==> config.mk <==
export PLATFORM = asap7
export DESIGN_NAME = sine_arbiter
export DESIGN_NICKNAME = d
export VERILOG_FILES = /design/src/rtl/sine_arbiter.sv
export SDC_FILE = /design/constraint.sdc
export NUM_CORES = 1
export LEC_CHECK = 0
export BUFFER_PORTS_ARGS = -buffer_cell BUFx4_ASAP7_75t_R
export CAP_MARGIN = 20
export CELL_PAD_IN_SITES_DETAIL_PLACEMENT = 0
export CELL_PAD_IN_SITES_GLOBAL_PLACEMENT = 1
export CORE_ASPECT_RATIO = 0.5
export CORE_MARGIN = 1
export CORE_UTILIZATION = 39
export CORNER = WC
export DETAILED_ROUTE_END_ITERATION = 7
export PLACE_DENSITY_LB_ADDON = 0.1
export SYNTH_ARGS = -nofsm -noshare
export SYNTH_HDL_FRONTEND = slang
export SYNTH_SLANG_ARGS = --single-unit
==> constraint.sdc <==
# times in ps, capacitances in fF
create_clock -name clk -period 590 [get_ports clk]
set_input_delay 0 -clock clk [delete_from_list [all_inputs] [get_ports clk]]
set_output_delay 0 -clock clk [all_outputs]
set_load 2 [all_outputs]
==> src/rtl/sine_arbiter.sv <==
// sine_arbiter: round-robin sequencer sharing one sine_approx among NUM_REQ requesters.
// Optional input saturation and error flag via SINE_ARB_RANGE_CHECK_EN.
module sine_arbiter #(
  parameter int NUM_REQ = 4,
  parameter int IDW = $clog2(NUM_REQ),
  parameter int TOTAL_WIDTH = 8
) (
  input  logic                           clk,
  input  logic                           rst,
  input  logic [NUM_REQ-1:0]             req_valid,
  output logic [NUM_REQ-1:0]             req_ready,
  input  logic [NUM_REQ*TOTAL_WIDTH-1:0] req_x,
  output logic [TOTAL_WIDTH-1:0]         sin_x,
  input  logic [TOTAL_WIDTH-1:0]         sin_y,
  output logic                           rsp_valid,
  input  logic                           rsp_ready,
  output logic [TOTAL_WIDTH-1:0]         rsp_y,
  output logic [IDW-1:0]                 rsp_id,
  output logic                           rsp_err
);
  localparam int W = TOTAL_WIDTH;
  localparam logic [1:0] IDLE = 2'd0, EVAL = 2'd1, RESP = 2'd2;
  logic [1:0] state_q, state_d;
  logic [IDW-1:0] rr_q, rr_d, id_q, id_d, rsp_id_q, rsp_id_d, win;
  logic [W-1:0] x_q, x_d, rsp_y_q, rsp_y_d, x_sel, x_in;
  logic found, rsp_valid_q, rsp_valid_d;
  // Scan downward from the farthest offset so the nearest valid requester wins.
  always_comb begin
    found = 1'b0;
    win = '0;
    for (int k = NUM_REQ - 1; k >= 0; k--) begin
      if (req_valid[(int'(rr_q) + k) % NUM_REQ]) begin
        found = 1'b1;
        win = IDW'((int'(rr_q) + k) % NUM_REQ);
      end
    end
  end
  assign x_sel = req_x[int'(win)*W +: W];
`ifdef SINE_ARB_RANGE_CHECK_EN
  localparam logic signed [W-1:0] X_MIN = W'(-101), X_MAX = W'(100);
  logic err_in, err_q, err_d, rsp_err_q, rsp_err_d;
  assign err_in = $signed(x_sel) < X_MIN || $signed(x_sel) > X_MAX;
  assign x_in = err_in ? ($signed(x_sel) < X_MIN ? X_MIN : X_MAX) : x_sel;
  assign rsp_err = rsp_err_q;
`else
  assign x_in = x_sel;
  assign rsp_err = 1'b0;
`endif
  assign req_ready = (!rst && state_q == IDLE && found) ? NUM_REQ'(1) << win : '0;
  assign sin_x = x_q;
  assign rsp_valid = rsp_valid_q;
  assign rsp_y = rsp_y_q;
  assign rsp_id = rsp_id_q;
  always_comb begin
    state_d = state_q;
    rr_d = rr_q;
    x_d = x_q;
    id_d = id_q;
    rsp_valid_d = rsp_valid_q;
    rsp_y_d = rsp_y_q;
    rsp_id_d = rsp_id_q;
`ifdef SINE_ARB_RANGE_CHECK_EN
    err_d = err_q;
    rsp_err_d = rsp_err_q;
`endif
    if (state_q == IDLE && found) begin
      state_d = EVAL;
      x_d = x_in;
      id_d = win;
      rr_d = IDW'((int'(win) + 1) % NUM_REQ);
`ifdef SINE_ARB_RANGE_CHECK_EN
      err_d = err_in;
`endif
    end else if (state_q == EVAL) begin
      state_d = RESP;
      rsp_y_d = sin_y;
      rsp_id_d = id_q;
      rsp_valid_d = 1'b1;
`ifdef SINE_ARB_RANGE_CHECK_EN
      rsp_err_d = err_q;
`endif
    end else if (state_q == RESP && rsp_ready) begin
      state_d = IDLE;
      rsp_valid_d = 1'b0;
    end else if (state_q > RESP) begin
      state_d = IDLE;
    end
  end
  always_ff @(posedge clk) begin
    if (rst) begin
      state_q <= IDLE;
      rr_q <= '0;
      x_q <= '0;
      id_q <= '0;
      rsp_valid_q <= 1'b0;
      rsp_y_q <= '0;
      rsp_id_q <= '0;
`ifdef SINE_ARB_RANGE_CHECK_EN
      err_q <= 1'b0;
      rsp_err_q <= 1'b0;
`endif
    end else begin
      state_q <= state_d;
      rr_q <= rr_d;
      x_q <= x_d;
      id_q <= id_d;
      rsp_valid_q <= rsp_valid_d;
      rsp_y_q <= rsp_y_d;
      rsp_id_q <= rsp_id_d;
`ifdef SINE_ARB_RANGE_CHECK_EN
      err_q <= err_d;
      rsp_err_q <= rsp_err_d;
`endif
    end
  end
endmodule

==> run_results.csv, run 1 <==
group,metric,value,unit
power_and_ir_drop,p_leak,409,nW
finish,final_cell_mix,"BUFx4 (69), BUFx2 (40), INVx1 (30), AO21x1 (30), OA211x2 (26)",
synth,syn_nets,225,
clock_network,htreeDepth,1,
critical_path,crit_slowest_cell,"OAI21x1",
die,boundaryPins,71,
clock_network,cts_setup_buffers,0,
detailed_routing,drcViolationCount,0,
clock_network,cts_sinks,25,
sta,finalCritPeriodShare,92.8,%
finish,nFillCells,304,
critical_path,path_max_fanout,21,
global_route,first_global_vias,1892,
detailed_routing,drt_wl_total,492,um
detailed_routing,route.vias.total,1915,
finish,area_delta_synth_final,46.3,%
die,row_count,18,
finish,diodes,0,
finish,drive_gt1_share,54.5,%
sta,drv_slew,0,
sta,hold_viol,0,
synth,ys_warn_count,1,
min_path,hold_class,"input pin to register",
critical_path,worstSetupEndpointType,"output port",
sta,grt_setup_unrepaired,"false",
sta,tns,0,ps
detailed_routing,wl_m3,212,um
finish,layout.cells.most_common,"BUFx4",
critical_path,worstPathRequired,590,ps
detailed_routing,dr.pass1.iters,4,
die,fp.coreArea,50.4,um^2
global_route,grt_pass1_wl,819,um
synth,synth_area,21.1,um^2
sta,tightestPinTransition,228,ps
critical_path,max_stage_delay,121,ps
die,design.die.area,89.2,um^2
placement,gp_congestion,0.499,
sta,max_slew_margin,28.7,%
detailed_routing,drtIter0Drc,40,
power_and_ir_drop,p_per_area,4720,nW/um^2
synth,yosysUniqueCellTypes,22,
sta,clock_skew,8.41,ps
critical_path,timing.critical_path.arrival,548,ps
clock_network,clk_latency,77,ps
synth,yosysSeqAreaShare,34.6,%
critical_path,crit_family,"compound AO/OA/AOI/OAI gates",
critical_path,start_kind,"register",
die,start_util,41.8,%
clock_network,clock_path_buffers,2,
clock_network,numCtsBuffers,3,
finish,design_area,30.8,um^2
synth,synthCells,178,
die,die_y,7.20,um
detailed_routing,wl_m4,68,um
detailed_routing,wl_per_cell,1.63,um
global_route,grt_max_degree,22,
sta,layout_min_cycle_time,548,ps
critical_path,crit_type,"register to output port",
critical_path,path_cells,"AO22x2 -> OAI21x1 -> INVx1 -> AND2x2 -> BUFx4",
global_route,track_usage,7.04,%
global_route,grt-ovfl-total,0,
power_and_ir_drop,ir_worst_vdd,0.00210,V
clock_network,root_buffer,"BUFx2",
critical_path,critPathBufInv,2,
finish,nets,314,
flow_run,drv_cap,0,
synth,synth_seq_cells,25,
outcome,status,"finished clean",
sta,finalSetupViolations,0,
detailed_routing,viasPerCell,6.34,
detailed_routing,drtAntennaViolNets,0,
clock_network,clk_pin_slew,72,ps
placement,dpl_cell_area,27.5,um^2
clock_network,cts_tree,"done",
synth,postSynthAreaPerCell,0.118,um^2
placement,hpwl,359,um
placement,port_buffers,69,
die,die_w,12.4,um
detailed_routing,m2_length,186,um
sta,max_freq,1830,MHz
kinds of logic after synthesis:
group	share of synthesized area, %
compound gates	40.6
buf+inv	14.3
flops	34.6
simple gates	9.55
xor+xnor	0.761
other cells	0.208
synthesized netlist by cell type:
cell,count,area (um^2)
OAI22x1,4,0.583
XNOR2x2,1,0.160
OAI21x1,2,0.233
AO21x1,30,2.62
NAND2x1,2,0.175
OA211x2,26,3.03
NOR2x1,10,0.875
AOI221x1,1,0.204
TIELOx1,1,0.0437
AND2x2,5,0.437
OR2x2,1,0.0875
INVx1,30,1.31
BUFx2,20,1.46
OR3x1,2,0.175
AO221x2,1,0.160
DFFHQNx1,25,7.29
AND3x1,3,0.262
AO221x1,10,1.46
BUFx6f,1,0.146
BUFx3,1,0.0875
AOI21x1,1,0.117
AO22x2,1,0.146
report_power, final:
part	internal (W)	switching, W
Sequential	0.0000494	0.00000452
Combinational	0.0000357	0.0000253
Clock	0.0000174	0.0000127
metal layers:
layer	track usage, %	vias up	part of all wire (%)
M5	2.26	0	4.9
M3	13.4	117	43
M7	0	-	0
M1	-	791	-
M2	14.7	976	38
M6	0	0	0
M4	4.21	31	14
what timing repair did:
item | CTS | global route
hold buffers | 36 | 0
hold endpoints to repair | 18 | 0
gates resized for setup | 0 | 0
per-stage QoR:
stage	total power (W)	cells	hold WS [ps]	setup slack [ps]	util (%)
after detailed placement	0.000112	262	29.3	142	54.7
after CTS	0.000146	302	0.345	41.2	61.2
final	0.000145	302	2.98	42.2	61.2
after floorplan	0.0000964	178	-8.68	213	-
after global placement	0.000111	262	29.1	150	54.7
after global routing	0.000150	302	1.46	17.1	61.2
registers in the layout (all words and copies together) (netlist names):
signal and cells:
rsp_id 2, state_q 2, rsp_y 8, id_q 2
rsp_valid 1, sin_x 8, rr_q 2
worst reg2reg max path: stages, from the launching register on:
cell and delay (ps):
DFFHQNx1 117, AO22x2 81, OAI21x1 122, AO21x1 63, AO221x1 41, BUFx2 27
area by class of cell:
type / count / area, um^2 / share of cell area, %
multi-input combinational: 100 / 10.7 / 34.8
timing repair buffer: 106 / 9.74 / 31.6
sequential: 25 / 7.29 / 23.7
inverter: 30 / 1.31 / 4.26
tap: 36 / 1.05 / 3.41
clock buffer: 4 / 0.656 / 2.13
tie: 1 / 0.0437 / 0.142
path summary, 6_finish.rpt:
path,startpoint,end,slack [ps],depth (start not counted)
max,rr_q[0],req_ready[2],42,5
min,rst,rsp_valid,3,5
max reg2reg,rr_q[0],sin_x[3],128,5
min reg2reg,id_q[0],id_q[0],77,1
(Power assumes the default switching activity.)
==> inputs of run 2 (changes only) <==
clock period = 630 ps   (was 590 ps; I/O delays follow)
==> run 2 against run 1 <==
  * Final cell count is 0.99% higher
  * Via count is 0.84% higher
  * Utilization increased by 0.43 points
  * Critical path depth is 1 higher
  * Power decreased by 5.9%
  * Cell area up 0.71%
  * Worst hold slack better by 0.70 ps
  * Non-clock buffer count is 3 higher
  * Combinational power fell by 6.2%
  * Largest cell class unchanged
==> run_results.csv, run 2 (same netlist as run 1, synthesis figures left out) <==
group,metric,value,unit
sta,max_slew_margin,27.4,%
detailed_routing,drtIter0Drc,29,
global_route,grt-ovfl-total,0,
sta,finalSetupViolations,0,
power_and_ir_drop,ir_worst_vdd,0.00211,V
critical_path,path_cells,"INVx1 -> NAND2x1 -> OAI21x1 -> INVx1 -> AND2x2 -> BUFx4",
global_route,track_usage,7.02,%
global_route,grt_pass1_wl,812,um
min_path,min_path_cells,5,
detailed_routing,dr.pass1.iters,4,
die,boundaryPins,71,
finish,nFillCells,295,
detailed_routing,viasPerCell,6.33,
critical_path,timing.critical_path.arrival,574,ps
finish,layout.cells.most_common,"BUFx4",
finish,design_area,31.0,um^2
global_route,grt_max_degree,22,
placement,dpl_cell_area,27.5,um^2
power_and_ir_drop,p_per_area,4410,nW/um^2
die,die_w,12.4,um
sta,hold_viol,0,
sta,max_freq,1740,MHz
sta,layout_min_cycle_time,574,ps
clock_network,htreeDepth,1,
die,die_y,7.20,um
clock_network,numCtsBuffers,3,
min_path,hp-start,"rst",
detailed_routing,route.vias.total,1931,
sta,tns,0,ps
global_route,first_global_vias,1875,
clock_network,cts_setup_buffers,0,
sta,final.setup.worst_slack,55.8,ps
critical_path,worstPathRequired,630,ps
detailed_routing,drt_wl_total,502,um
sta,tightestPinTransition,232,ps
critical_path,reg2reg_from,"rr_q[1]",
outcome,status,"finished clean",
detailed_routing,drtAntennaViolNets,0,
clock_network,root_buffer,"BUFx2",
clock_network,cts_tree,"done",
finish,drive_gt1_share,55.0,%
placement,port_buffers,69,
sta,finalCritPeriodShare,91.1,%
sta,grt_setup_unrepaired,"false",
critical_path,crit_slowest_cell,"OAI21x1",
finish,area_delta_synth_final,47.3,%
critical_path,r2r_slack,144,ps
die,design.die.area,89.2,um^2
critical_path,crit_top_cell,"INVx1",
clock_network,clk_pin_slew,76,ps
finish,multi_input_area,10.7,um^2
placement,pre_cts_ws,151,ps
finish,regArea,7.29,um^2
finish,diodes,0,
sta,clock_skew,9.68,ps
placement,gp_congestion,0.495,
finish,final_cell_mix,"BUFx4 (69), BUFx2 (43), INVx1 (30), AO21x1 (30), OA211x2 (26)",
critical_path,max_stage_delay,128,ps
critical_path,rr_worst_depth,6,
die,row_count,18,
die,fp.coreArea,50.4,um^2
critical_path,worstSetupEndpointType,"output port",
clock_network,clock_path_buffers,2,
sta,drv_slew,0,
critical_path,r2r-end,"sin_x[3]",
critical_path,crit_type,"register to output port",
flow_run,drv_cap,0,
critical_path,start_kind,"register",
finish,nets,317,
power_and_ir_drop,p_leak,412,nW
min_path,holdPathEnd,"state_q[1]",
detailed_routing,drcViolationCount,0,
clock_network,cts_sinks,25,
clock_network,clk_latency,79,ps
min_path,hold_class,"input pin to register",
die,start_util,41.8,%
placement,hpwl,365,um
critical_path,path_max_fanout,21,
detailed_routing,wl_per_cell,1.65,um
## run 2: cell type report
cell class                      instances  share of cell area, %
Tie cell                                1                  0.141
Sequential cell                        25                   23.5
Multi-Input combinational cell        100                   34.6
Timing Repair Buffer                  109                   32.1
Tap cell                               36                   3.38
Clock buffer                            4                   2.11
Inverter                               30                   4.23
## run 2: worst max-delay path by stage
stage | slack, ps | from | cells after the start | end
6_report | 56 | rr_q[1] | 6 | req_ready[0]
3_3_place_gp | 157 | rr_q[1] | 6 | req_ready[2]
5_1_grt | 25 | rr_q[1] | 6 | req_ready[2]
4_1_cts | 52 | rr_q[1] | 6 | req_ready[0]
2_1_floorplan | 253 | rr_q[1] | 6 | rr_q[1]
3_5_place_dp | 151 | rr_q[1] | 6 | req_ready[0]
## run 2: power by group
part	internal, W	switching (W)
combinational	0.0000335	0.0000236
sequential	0.0000463	0.00000426
clock	0.0000163	0.0000124
## run 2: routing by layer
layer / global-route usage (%) / wire length [um] / vias up
M1: - / - / 797
M2: 13.9 / 188 / 974
M3: 13.9 / 225 / 125
M4: 4.21 / 62 / 35
M5: 2.41 / 26 / 0
M6: 0 / 0 / 0
M7: 0 / 0 / -
## run 2: worst max-delay path, delay by kind of cell (launching register included)
kind                   cells  cell delay [ps]
AOI/OAI and AO/OA          1              128
DFF                        1              121
and+or+nand+nor            2              109
buffers and inverters      3              136
## run 2: repair_timing
action,in CTS,in global routing
gates resized for setup,0,0
setup endpoints to repair,0,0
hold buffers,40,0
endpoints found under the hold margin,19,0
## run 2: per-stage QoR
step / cells / hold slack [ps] / utilization [%] / power (W)
final: 305 / 3.69 / 61.6 / 0.000137
after global routing: 305 / 0.0376 / 61.6 / 0.000141
after CTS: 305 / 0.564 / 61.6 / 0.000137
after detailed placement: 261 / 29.4 / 54.5 / 0.000104
after global placement: 261 / 29.1 / 54.5 / 0.000104
after floorplan: 178 / -8.68 / - / 0.0000903
